==> config.mk <==
export PLATFORM = ihp-sg13g2
export DESIGN_NAME = sparsity_encoder
export DESIGN_NICKNAME = d
export VERILOG_FILES = /design/src/rtl/sparsity_encoder.sv
export SDC_FILE = /design/constraint.sdc
export NUM_CORES = 1
export LEC_CHECK = 0
export ABC_AREA = 1
export ABC_CLOCK_PERIOD_IN_PS = 1380
export BUFFER_PORTS_ARGS = -buffer_cell sg13g2_buf_2
export CAP_MARGIN = 25
export CORE_ASPECT_RATIO = 1.2
export CORE_MARGIN = 20
export CORE_UTILIZATION = 30
export DETAILED_ROUTE_END_ITERATION = 8
export PLACE_DENSITY = 0.56
export SKIP_LAST_GASP = 1
export SYNTH_ARGS = -nofsm -noshare
export SYNTH_HDL_FRONTEND = slang
export SYNTH_SLANG_ARGS = --single-unit
==> constraint.sdc <==
create_clock -name clk -period 1.38 [get_ports clk]
set_input_delay 0.069 -clock clk [delete_from_list [all_inputs] [get_ports clk]]
set_output_delay 0.069 -clock clk [all_outputs]
set_load 0.02 [all_outputs]
==> src/rtl/sparsity_encoder.sv <==
// Dense-to-sparse line encoder: emits one zero/nonzero flag per element, streams
// nonzero values with their in-line index, and reports a nonzero count per line.
module sparsity_encoder #(
  parameter int DATA_WIDTH  = 8,
  parameter int LINE_LEN    = 16,
  parameter int IDX_WIDTH   = 4,
  parameter int CNT_WIDTH   = 5,
  parameter int LINES_WIDTH = 8
) (
  input  logic                   clk,
  input  logic                   reset,
  input  logic                   start,
  input  logic [LINES_WIDTH-1:0] num_lines,
  output logic                   busy,
  output logic                   done,
  input  logic                   in_valid,
  input  logic [DATA_WIDTH-1:0]  in_data,
  output logic                   in_ready,
  output logic                   flag_wr_req,
  output logic                   flag_wr_data,
  output logic                   nz_valid,
  output logic [DATA_WIDTH-1:0]  nz_data,
  output logic [IDX_WIDTH-1:0]   nz_index,
  input  logic                   nz_ready,
  output logic                   line_valid,
  output logic [CNT_WIDTH-1:0]   line_nnz
);

  typedef enum logic [1:0] {IDLE, RUN, DRAIN} state_t;

  state_t                 state, state_next;
  logic [LINES_WIDTH-1:0] num_lines_q;
  logic [LINES_WIDTH-1:0] line_cnt;
  logic [IDX_WIDTH-1:0]   elem_cnt;
  logic [CNT_WIDTH-1:0]   nnz_cnt;
  logic                   accept;
  logic                   elem_nz;
  logic                   last_elem;
  logic                   last_line;
  logic                   done_next;
  logic                   latch_cmd;

  // A stalled nz register blocks intake so no nonzero element is ever dropped.
  assign in_ready  = (state == RUN) && (!nz_valid || nz_ready);
  assign accept    = in_valid && in_ready;
  assign elem_nz   = (in_data != '0);
  assign last_elem = (elem_cnt == IDX_WIDTH'(LINE_LEN - 1));
  assign last_line = ((line_cnt + LINES_WIDTH'(1)) == num_lines_q);
  assign busy      = (state != IDLE);

  always_ff @(posedge clk) begin
    if (reset) begin
      state <= IDLE;
      done  <= 1'b0;
    end else begin
      state <= state_next;
      done  <= done_next;
    end
  end

  always_comb begin
    state_next = state;
    done_next  = 1'b0;
    latch_cmd  = 1'b0;
    case (state)
      IDLE: begin
        if (start) begin
          latch_cmd = 1'b1;
          if (num_lines == '0) done_next = 1'b1;
          else                 state_next = RUN;
        end
      end
      RUN: begin
        if (accept && last_elem && last_line) state_next = DRAIN;
      end
      DRAIN: begin
        if (!nz_valid || nz_ready) begin
          done_next  = 1'b1;
          state_next = IDLE;
        end
      end
      default: state_next = IDLE;
    endcase
  end

  always_ff @(posedge clk) begin
    if (reset) begin
      num_lines_q  <= '0;
      line_cnt     <= '0;
      elem_cnt     <= '0;
      nnz_cnt      <= '0;
      flag_wr_req  <= 1'b0;
      flag_wr_data <= 1'b0;
      nz_valid     <= 1'b0;
      nz_data      <= '0;
      nz_index     <= '0;
      line_valid   <= 1'b0;
      line_nnz     <= '0;
    end else begin
      flag_wr_req  <= accept;
      flag_wr_data <= accept && elem_nz;
      line_valid   <= accept && last_elem;

      // Reload on a new nonzero even while the old one is being taken: no bubble.
      if (accept && elem_nz) begin
        nz_valid <= 1'b1;
        nz_data  <= in_data;
        nz_index <= elem_cnt;
      end else if (nz_ready) begin
        nz_valid <= 1'b0;
      end

      if (latch_cmd) begin
        num_lines_q <= num_lines;
        line_cnt    <= '0;
        elem_cnt    <= '0;
        nnz_cnt     <= '0;
      end else if (accept) begin
        if (last_elem) begin
          line_nnz <= nnz_cnt + CNT_WIDTH'(elem_nz);
          elem_cnt <= '0;
          nnz_cnt  <= '0;
          line_cnt <= line_cnt + LINES_WIDTH'(1);
        end else begin
          elem_cnt <= elem_cnt + IDX_WIDTH'(1);
          nnz_cnt  <= nnz_cnt + CNT_WIDTH'(elem_nz);
        end
      end
    end
  end

endmodule

# Word-level counts from Yosys, hierarchy flattened

Cells that the tools add are included.

Reduce and logical (&&, ||, !) cells: 16
Bitwise logic cells: 1
Muxes and demuxes: 15
$add $sub $neg: 3
Eq/ne operators: 8

Operator list:

| operator                                            | number |
|---|---|
| adder 8 x 1 -> 8 bit, second input constant         | 1 |
| equality test 8 bit                                 | 1 |
| logical NOT 8 bit                                   | 1 |
| 2-to-1 mux 2 bit                                    | 4 |
| nonzero test 8 bit                                  | 1 |
| 2-to-1 mux 1 bit                                    | 7 |
| != test 2 bit, second input constant                | 3 |
| one-hot mux 2 bit (3 select lines)                  | 1 |
| adder 5 x 1 -> 5 bit                                | 1 |
| logical AND 1 bit                                   | 5 |
| 2-to-1 mux 5 bit                                    | 1 |
| adder 4 x 1 -> 4 bit, second input constant         | 1 |
| equality test 4 bit, second input constant          | 1 |
| 2-to-1 mux 4 bit                                    | 1 |
| AND reduction 4 bit                                 | 1 |
| nonzero test 2 bit                                  | 2 |
| AND reduction 3 bit                                 | 1 |
| equality test 2 x 1 -> 1 bit, second input constant | 1 |
| equality test 2 bit, second input constant          | 1 |
| logical NOT 2 bit                                   | 1 |
| != test 2 x 1 -> 1 bit, second input constant       | 1 |
| one-hot mux 1 bit (2 select lines)                  | 1 |
| AND reduction 2 bit                                 | 1 |
| OR reduction 2 bit                                  | 1 |
| 3 further kinds                                     | 3 |

Word-level logic and storage cells: 56
Bits of input ports: 21
Register bits after elaboration: 49

# Logic depth before layout (Yosys ltp)

Gate-level depths: netlist of run 1.

Depth in word-level cells: 8
Gate-level depth with buffers: 12

# Least setup slack after synthesis of run 1

No wires, ideal clock.

Path type: reg2reg
Start: register nz_valid
End: register state[0]
Arrival: 1081 ps
Stages on the path, launching flop included: 11
Period minus slack after synthesis: 1203 ps
Setup slack: 177 ps
Setup time: 122 ps
Path through: dfrbpq_1 > nor2b_1 > nor2_2 > nand2_2 > nor2_2 > nor2b_1 > nand2_1 > nor3_1 > nand3_1 > nand2_1 > a21oi_1

Word-level cells in the longest chain between the ends: 8
Elaborated cells between the ends (all ways): 9
Those cells by class: eq/ne (2); reduce/logical (7)

RTL lines:

| item                                    | line | RTL |
|---|---|---|
| from (decl)                             | 21   | `output logic nz_valid,` |
| from (signal assigned)                  | 94   | `nz_valid <= 1'b0;` |
| from (signal assigned)                  | 106  | `nz_valid <= 1'b1;` |
| from (signal assigned)                  | 110  | `nz_valid <= 1'b0;` |
| logical NOT 1 bit                       | 44   | `assign in_ready = (state == RUN) && (!nz_valid \|\| nz_ready);` |
| logical OR 1 bit                        | 44   |  |
| logical AND 1 bit                       | 44   |  |
| via in_ready                            | 18   | `output logic in_ready,` |
| logical AND 1 bit                       | 45   | `assign accept = in_valid && in_ready;` |
| logical AND 1 bit (2 in a row)          | 74   | `if (accept && last_elem && last_line) state_next = DRAIN;` |
| != test 2 x 1 -> 1 bit (no source line) | -    |  |
| AND reduction 4 bit (no source line)    | -    |  |
| to (signal assigned)                    | 56   | `state <= state_next;` |
| to (decl)                               | 31   | `state_t state, state_next;` |

The timed path passes the listed nets, and every way through them passes these cells.
A chain may end at the register's enable or synchronous reset.

# Final worst setup path of run 1

Start: register line_cnt[1]
End: register state[0]

Word-level cells in the longest chain between the ends: 5

RTL lines:

| item                                    | line | RTL |
|---|---|---|
| from (decl)                             | 33   | `logic [LINES_WIDTH-1:0] line_cnt;` |
| from (signal assigned)                  | 123  | `line_cnt <= line_cnt + LINES_WIDTH'(1);` |
| adder 8 x 1 -> 8 bit                    | 48   | `assign last_line = ((line_cnt + LINES_WIDTH'(1)) == num_lines_q);` |
| equality test 8 bit                     | 48   |  |
| logical AND 1 bit                       | 74   |  |
| != test 2 x 1 -> 1 bit (no source line) | -    |  |
| AND reduction 4 bit (no source line)    | -    |  |

Every way passes these cells.

==> run metrics, run 1 <==
most used cell, CP=nand2_1; Crit path max-delay family=simple AND/OR/NAND/NOR gates; crit start category=register; Final HPWL DP=6580 um; Leak=0.529 uW; depth of the worst hold-timing path=3; GRT overflow=0; critical path type=reg -> reg; tap cells=0; Synth area leaders=dfrbpq_1, nand2_1, a21oi_1; Cell Chain, Critical Path=nand2_1, nor2_2, nand3_1, nand2_1, nand2_1, nand2_1, nand2_1, nor3_1, nand3_1, nand2_1, a21oi_1; DR WL Metal3=3080 um; slowest stage delay, CP=220 ps; CP bufs+invs=0; endpoint type of the worst setup path=register; PD cells=523 mW/mm^2; largest area contributor in the netlist=dfrbpq_1; Die ar.=0.0254 mm^2; Yosys cell types=22; Placed Cells incl. Taps=379; CTS H-Tree Depth=3; final setup fails=0; Vias/cell=5.10; Inserted Diodes=0; share of the synthesized area in the top cell type=0.564; most frequent cell after synthesis=dfrbpq_1; fin cells=398; pins over their fanout limit=0; Core ar.=0.0135 mm^2; initial DRC count=74; total power=2770 uW; worst path arrival time=1380 ps; Main synth FF type=dfrbpq_1; via count=2028; Worst Tran Pin Value=263 ps; post-place setup slack=71.8 ps; post-route antenna net violation count=0; Fillers=890; most frequent cells after synthesis=dfrbpq_1, nand2_1, inv_1, a21oi_1, o21ai_1; crit-path max FO=4; setup slack, reg-to-reg=130 ps; peak supply drop=5.59 mV; hold crit path type=in -> reg; CTS tree=done; Mapped Cells=277; Root Driver=buf_4; Final Max Slew Viols=0; GPL Wtd Cong=0.485; largest net degree at the start of global routing=9; first-pass GRT wire length=12800 um; Mapped Area=0.00426 mm^2; initial cell density of the core=0.315; Rel. slew slack=0.895; Rows=33; I/O Pins=45; Layout area overhead=24.3%; vias in the first global route=2076; Max Cap Viol=0; Hold Path Sink=num_lines_q[1]; Req. time, crit path=1510 ps; Metal2 wire length=4920 um; Ys Warns=1; Metal4 Routed Length=95 um; final WL=8090 um; Setup Skew=4.93 ps; Worst Min Path Start=num_lines[1]; syn_area_per_cell=15.4 um^2; period utilisation layout=0.906; Final Hold Violating Endpoints=0; clock-pin slew on the worst setup and hold paths=50 ps; share of cells above drive strength 1=0.161; antenna violations before repair=0; final critical delay including setup and external delays=1250 ps; Port Buffers=44; reg2reg start=line_cnt[1]; sequential element share of the synthesized area=0.564; Max stage delay cell, worst path=dfrbpq_1; Seq cells post-synth=49; average wire per standard cell=20.3 um; Pre-Repair DR Iteration Count=4; Post-layout nets=414; reg2reg end=state[0]; CTS Buffer Depth=2; CTS buffer count=9; setup_tns=0 ps; CTS sink cnt=49; fmax=0.800 GHz; status=finished, final reports clean; clock latency on the worst-skew pair=240 ps; Setup WS post-layout=130 ps; Tot GR Track Use=0.0468; worst reg2reg path depth=11; Die Ht=171 um; die width=149 um; DRC=0
## power by group
group          internal, uW  switching (uW)  total (uW)
sequential             1970            17.7        1990
clock                   256             325         581
combinational          70.2             124         194
## kinds of logic after synthesis
group	after synthesis	synth area share
AO/OA/AOI/OAI	69	0.147
XOR/XNOR	10	0.0341
buffers and inverters	50	0.0682
flip-flops	49	0.564
other	1	0.00170
AND/OR/NAND/NOR	98	0.185
## timing repair
action                                  in CTS  in global routing
hold endpoints to repair                     2                  0
setup buffers                                0                  2
gates resized for setup                      0                  3
hold buffers                                 1                  0
endpoints found under the setup margin       0                  4
## worst max path at each step
stage / startpoint / end / cells after the start
final: line_cnt[1] / state[0] / 11
after global routing: line_cnt[0] / state[0] / 11
after CTS: nz_valid / line_cnt[7] / 7
after detailed placement: nz_valid / line_cnt[7] / 7
after global placement: nz_valid / line_cnt[7] / 7
after floorplan: nz_valid / state[0] / 10
## area by class of cell
cell class | instances | area [um^2] | area share
sequential | 49 | 2400 | 0.453
multi-input combinational | 177 | 1570 | 0.297
timing repair buffer | 64 | 557 | 0.105
tie | 49 | 356 | 0.0672
inverter | 43 | 238 | 0.0449
clock buffer | 9 | 131 | 0.0247
clock inverter | 7 | 38.1 | 0.00720
## metrics by stage
step | area, um^2 | util | hold slack (ps)
floorplan | 4610 | - | 122
global placement | 5080 | 0.375 | 254
detailed placement | 5080 | 0.375 | 256
CTS | 5260 | 0.389 | 18.0
global route | 5290 | 0.391 | 7.27
finish | 5290 | 0.391 | 25.2
## layer usage
| layer | track usage | up-vias | share of wire |
|---|---|---|---|
| Metal1 | - | 1120 | - |
| Metal2 | 0.130 | 886 | 0.61 |
| Metal3 | 0.0650 | 22 | 0.38 |
| Metal4 | 0 | 0 | 0.012 |
| Metal5 | 0 | - | 0 |
## flip-flops by register name (all words and copies together) (netlist names)
| signal | flops |
|---|---|
| num_lines_q | 8 |
| nnz_cnt | 5 |
| nz_index | 4 |
| line_cnt | 8 |
| nz_data | 8 |
| line_valid | 1 |
| line_nnz | 5 |
| flag_wr_req | 1 |
| done | 1 |
| nz_valid | 1 |
| elem_cnt | 4 |
| state | 2 |
| flag_wr_data | 1 |
## worst register-to-register path: cells and delay by family (launching register included)
kind | cells | stage delay [ps]
simple gates | 10 | 860
compound gates | 1 | 60
flops | 1 | 220
## layout by cell type (no fill, tap or decap), drive strengths merged, types with 6 or more instances in the layout
cell type  count
buf           72
o21ai         34
nor2b          7
nand2         49
dfrbpq        49
inv           50
tiehi         49
nand3          9
xnor2          7
nor3           6
nor2          21
a21oi         34
No activity file was read; power rests on OpenSTA's default activity.
==> inputs of run 2 (changes only) <==
--- a/config.mk
+++ b/config.mk
@@ -11,9 +11,9 @@
 export CAP_MARGIN = 25
 export CORE_ASPECT_RATIO = 1.2
 export CORE_MARGIN = 20
-export CORE_UTILIZATION = 30
+export CORE_UTILIZATION = 55
 export DETAILED_ROUTE_END_ITERATION = 8
-export PLACE_DENSITY = 0.56
+export PLACE_DENSITY = 0.88
 export SKIP_LAST_GASP = 1
 export SYNTH_ARGS = -nofsm -noshare
 export SYNTH_HDL_FRONTEND = slang
==> run metrics, run 2 (synthesis results as in run 1) <==
Final HPWL DP=6400 um (-2.7%); Core Util, Final=0.732 (+0.340); initial cell density of the core=0.586 (+0.271); CTS H-Tree Depth=3 (unchanged); clock latency on the worst-skew pair=230 ps (about the same); Max Cap Viol=0 (unchanged); crit start category=register; CTS Buffer Depth=2 (unchanged); reg2reg end=state[0]; PD cells=518 mW/mm^2 (-0.92%); Die ar.=0.0164 mm^2 (-35%); Port Buffers=44 (unchanged); Root Driver=buf_4; Rows=24 (-27%); setup_tns=0 ps (unchanged); vias in the first global route=2042 (-1.6%); critical path type=reg -> reg; antenna violations before repair=0 (unchanged); Rel. slew slack=0.915 (+0.0204); CTS tree=done; Post-layout nets=418 (+0.97%); final setup fails=0 (unchanged); Layout area overhead=24.9%; post-route antenna net violation count=0 (unchanged); via count=2162 (+6.6%); final instance area=0.00532 mm^2 (+0.48%); peak supply drop=7.86 mV (+41%); clock-pin slew on the worst setup and hold paths=50 ps (about the same); initial DRC count=109 (+47%); Req. time, crit path=1500 ps (about the same); average wire per standard cell=20.5 um (+0.96%); most frequent cells in the layout=tiehi, inv_1, dfrbpq_1; CTS buffer count=9 (unchanged); Core ar.=0.00727 mm^2 (-46%); Worst Min Path Start=reset; Setup Skew=6.49 ps (+1.57 ps); worst path arrival time=1390 ps (about the same); crit-path max FO=4 (unchanged); CTS sink cnt=49 (unchanged); Crit. Startpoint=line_cnt[1]; fmax=0.785 GHz (-1.9%); reg2reg start=line_cnt[1]; worst reg2reg path depth=12 (+1); pins over their fanout limit=0 (unchanged); commonest non-fill, non-tap cell in the layout=tiehi; Tot GR Track Use=0.0697 (+0.0229); Inserted Diodes=0 (unchanged); endpoint type of the worst setup path=register; tap cells=0 (unchanged); die width=120 um (-19%); DRC=0 (unchanged); GPL Wtd Cong=0.519 (+6.9%); status=finished, final reports clean; Pre-Repair DR Iteration Count=4 (unchanged); Leak=0.148 uW (-72%); share of cells above drive strength 1=0.159 (-0.00160); largest registers=line_cnt (8), num_lines_q (8), nz_data (8); Final Max Slew Viols=0 (unchanged); hold crit path type=in -> reg; Final Hold Violating Endpoints=0 (unchanged); Placed Area=0.00506 mm^2 (-0.32%); setup slack, reg-to-reg=110 ps (-20 ps); final critical delay including setup and external delays=1270 ps (+24.3 ps); largest net degree at the start of global routing=9 (unchanged); Die Ht=136 um (-20%); GRT overflow=0 (unchanged); final WL=8250 um (+2.0%); first-pass GRT wire length=12400 um (-2.8%); I/O Pins=45 (unchanged); Worst Tran Pin Value=212 ps (-51.1 ps); Hold Path Sink=state[0]; depth of the worst hold-timing path=2 (-1); period utilisation layout=0.923 (+0.0176); Vias/cell=5.38 (+5.5%)
-- run 2: cell count changes in the layout (fill, tap and decap cells not counted), sizes merged --
cell / delta
buf: +4
-- run 2: worst max-delay path by stage --
| stage | endpoint | depth (start not counted) | slack, ps |
|---|---|---|---|
| floorplan | state[0] | 10 | 180 |
| global placement | state[0] | 10 | 150 |
| detailed placement | state[0] | 11 | 40 |
| CTS | state[0] | 11 | 30 |
| global route | state[0] | 12 | -20 |
| finish | state[0] | 12 | 110 |
-- run 2: what timing repair did --
action	in CTS	in global routing
hold endpoints to repair	0	1
endpoints found under the setup margin	0	2
setup buffers	0	8
hold buffers	0	1
resized for setup	0	5
-- run 2: critical path: stages, from the launching register on --
cell and delay (ps):
dfrbpq_1 230, nand2_2 90, nor2_2 70, nand3_1 110, buf_1 110, nand2_1 60, nand2_1 50, nand2_1 40
nand2_1 50, nor3_1 100, nand3_1 140, nand2_1 60, a21oi_1 60
-- run 2: final cells by class --
cell class	instances	area, um^2
Timing Repair Buffer	68	582
Multi-Input combinational cell	177	1570
Sequential cell	49	2400
Fill cell	337	1950
Clock inverter	7	38.1
Tie cell	49	356
Clock buffer	9	131
Inverter	43	238
-- run 2: power by group --
part	total, uW	internal, uW	switching [uW]
registers	1990	1980	18.1
logic	192	68.8	123
clock network	568	256	313
total	2750	2300	454
-- run 2: stage by stage --
step	cells	hold slack [ps]	power (uW)	worst slack, ps
final	402	17.7	2750	106
after floorplan	325	122	2130	177
after global routing	402	4.49	2850	-22.8
after global placement	377	245	2200	149
after CTS	393	0.499	2770	33.4
after detailed placement	377	252	2210	44.9
-- run 2: metal layers --
| metal | vias to the layer above | GRT usage | wire, um | part of all wire |
|---|---|---|---|---|
| Metal4 | 0 | 0.00178 | 406 | 0.049 |
| Metal5 | - | 0 | 0 | 0 |
| Metal3 | 67 | 0.0931 | 3010 | 0.36 |
| Metal2 | 970 | 0.198 | 4840 | 0.59 |
| Metal1 | 1125 | - | - | - |
==> inputs of run 3 (changes only) <==
--- a/config.mk
+++ b/config.mk
@@ -10,10 +10,10 @@
 export BUFFER_PORTS_ARGS = -buffer_cell sg13g2_buf_2
 export CAP_MARGIN = 25
 export CORE_ASPECT_RATIO = 1.2
-export CORE_MARGIN = 20
 export CORE_UTILIZATION = 55
 export DETAILED_ROUTE_END_ITERATION = 8
 export PLACE_DENSITY = 0.88
+export RECOVER_POWER = 50
 export SKIP_LAST_GASP = 1
 export SYNTH_ARGS = -nofsm -noshare
 export SYNTH_HDL_FRONTEND = slang
==> run metrics, run 3 (synthesis results as in run 1) <==
Core Util, Final=0.693 (-0.0385); Max Cap Viol=0 (unchanged); worst path arrival time=1410 ps (+20 ps); final setup fails=0 (unchanged); hold_ws=34.7 ps (+16.9 ps); die width=115 um (-4.2%); Die Ht=131 um (-3.7%); Final HPWL DP=6060 um (-5.3%); I/O Pins=45 (unchanged); final WL=7370 um (-11%); antenna violations before repair=0 (unchanged); Cell Chain, Critical Path=nand2_2, nor2_2, nand3_1, nand2_1, nand2_1, nand2_1, nand2_1, nor3_1, nand3_1, nand2_1, a21oi_1; DR WL Metal3=2580 um (-14%); Req. time, crit path=1490 ps (about the same); PD cells=526 mW/mm^2 (+1.6%); Metal2 wire length=4380 um (-9.5%); Worst Min Path Start=num_lines[0]; vias in the first global route=1936 (-5.2%); Final Hold Violating Endpoints=0 (unchanged); CTS Buffer Depth=2 (unchanged); Crit path max-delay family=simple AND/OR/NAND/NOR gates; hold crit path type=in -> reg; CTS H-Tree Depth=3 (unchanged); fmax=0.768 GHz (-2.1%); DRC=0 (unchanged); CTS tree=done; clock share of power=0.207 (about the same); switching portion of total power=0.164 (-0.000812); most frequent cells in the layout=inv_1, tiehi, dfrbpq_1; CTS buffer count=9 (unchanged); most used cell, CP=nand2_1; CP bufs+invs=0 (-1); Pre-Repair DR Iteration Count=4 (unchanged); reg2reg start=line_cnt[0]; Final Max Slew Viols=0 (unchanged); Setup Skew=4.23 ps (-2.26 ps); tap cells=0 (unchanged); crit start category=register; clock-pin slew on the worst setup and hold paths=50 ps (about the same); largest net degree at the start of global routing=9 (unchanged); Max stage delay cell, worst path=dfrbpq_2; Post-layout nets=410 (-1.9%); peak supply drop=8.53 mV (+8.6%); endpoint type of the worst setup path=register; footprint of the multi-input gates=0.00157 mm^2 (-0.23%); post-route antenna net violation count=0 (unchanged); largest registers=line_cnt (8), num_lines_q (8), nz_data (8); first-pass GRT wire length=12100 um (-3.1%); slowest stage delay, CP=230 ps (about the same); Pint=2290 uW (-0.25%); final critical delay including setup and external delays=1300 ps (+27.5 ps); Core ar.=0.00753 mm^2 (+3.5%); switching pwr=450 uW (-0.83%); share of cells above drive strength 1=0.104 (-0.0551); Rows=25 (+4.2%); GPL Wtd Cong=0.480 (-7.6%); Rel. slew slack=0.896 (-0.0196); Port Buffers=44 (unchanged); clock latency on the worst-skew pair=230 ps (about the same); via count=2072 (-4.2%); initial DRC count=126 (+16%); total power=2740 uW (-0.34%); GRT overflow=0 (unchanged); Worst Tran Pin Value=261 ps (+49.2 ps); status=finished, final reports clean; pins over their fanout limit=0 (unchanged); RSZ-0062 raised after global routing=yes; Metal4 Routed Length=412 um (+1.5%); Crit. Startpoint=line_cnt[0]; Register Area=0.00240 mm^2 (unchanged); Tot GR Track Use=0.0704 (+0.000711); Die ar.=0.0152 mm^2 (-7.7%); Fillers=374 (+11%); Leak=0.166 uW (+12%); crit-path max FO=6 (+2); initial cell density of the core=0.566 (-0.0200); Flop pwr share=0.726 (+0.002); Layout area overhead=22.5%; critical path type=reg -> reg; average wire per standard cell=18.7 um (-8.9%); Inserted Diodes=0 (unchanged); CTS sink cnt=49 (unchanged); setup slack, reg-to-reg=80 ps (-30 ps); Root Driver=buf_4; Vias/cell=5.26 (-2.2%); period utilisation layout=0.943 (+0.0199); combinational power share=0.067 (-0.003)
-- run 3: cell types whose count changed in the layout (fill, tap and decap cells not counted), sizes merged --
| cell | before | now |
|---|---|---|
| buf | 76 | 68 |
-- run 3: final cells by class --
class                      instances  area share
inverter                          43      0.0452
timing repair buffer              60      0.0932
tie                               49      0.0682
multi-input combinational        177       0.300
sequential                        49       0.461
clock inverter                     7     0.00730
clock buffer                       9      0.0250
-- run 3: through the flow --
stage               setup TNS, ps  std cells  cell area (um^2)  worst slack [ps]
floorplan                       0        325              4610               177
global placement                0        377              5060               137
detailed placement              0        377              5060              39.9
CTS                             0        394              5250              17.5
global route                -3.05        394              5220             -3.05
finish                          0        394              5220              78.3
-- run 3: worst min-delay path, cell delays in order --
cell     delay (ps)
buf_2            60
inv_1            40
a21oi_1          60
-- run 3: final timing paths --
path	endpoint	cells after the start
min reg2reg	nz_index[0]	2
min	num_lines_q[0]	3
max	state[0]	11
max reg2reg	state[0]	11
-- run 3: timing repair --
| item | in CTS | in global routing |
|---|---|---|
| endpoints found under the hold margin | 4 | 0 |
| setup endpoints to repair | 0 | 5 |
| gates resized for setup | 0 | 5 |
| setup buffers | 0 | 0 |
| hold buffers | 1 | 0 |
-- run 3: per-layer routing --
| metal | vias to the layer above | part of all wire | GRT usage |
|---|---|---|---|
| Metal4 | 0 | 0.056 | 0 |
| Metal5 | - | 0 | 0 |
| Metal2 | 896 | 0.59 | 0.212 |
| Metal1 | 1113 | - | - |
| Metal3 | 63 | 0.35 | 0.0873 |
-- run 3: power by group through the flow --
stage / sequential [uW] / combinational [uW] / clock [uW]
5_1_grt: 1990 / 209 / 635
2_1_floorplan: 2030 / 98.9 / 0
3_5_place_dp: 2020 / 186 / 0
4_1_cts: 1990 / 189 / 586
3_3_place_gp: 2020 / 182 / 0
6_report: 1990 / 185 / 567
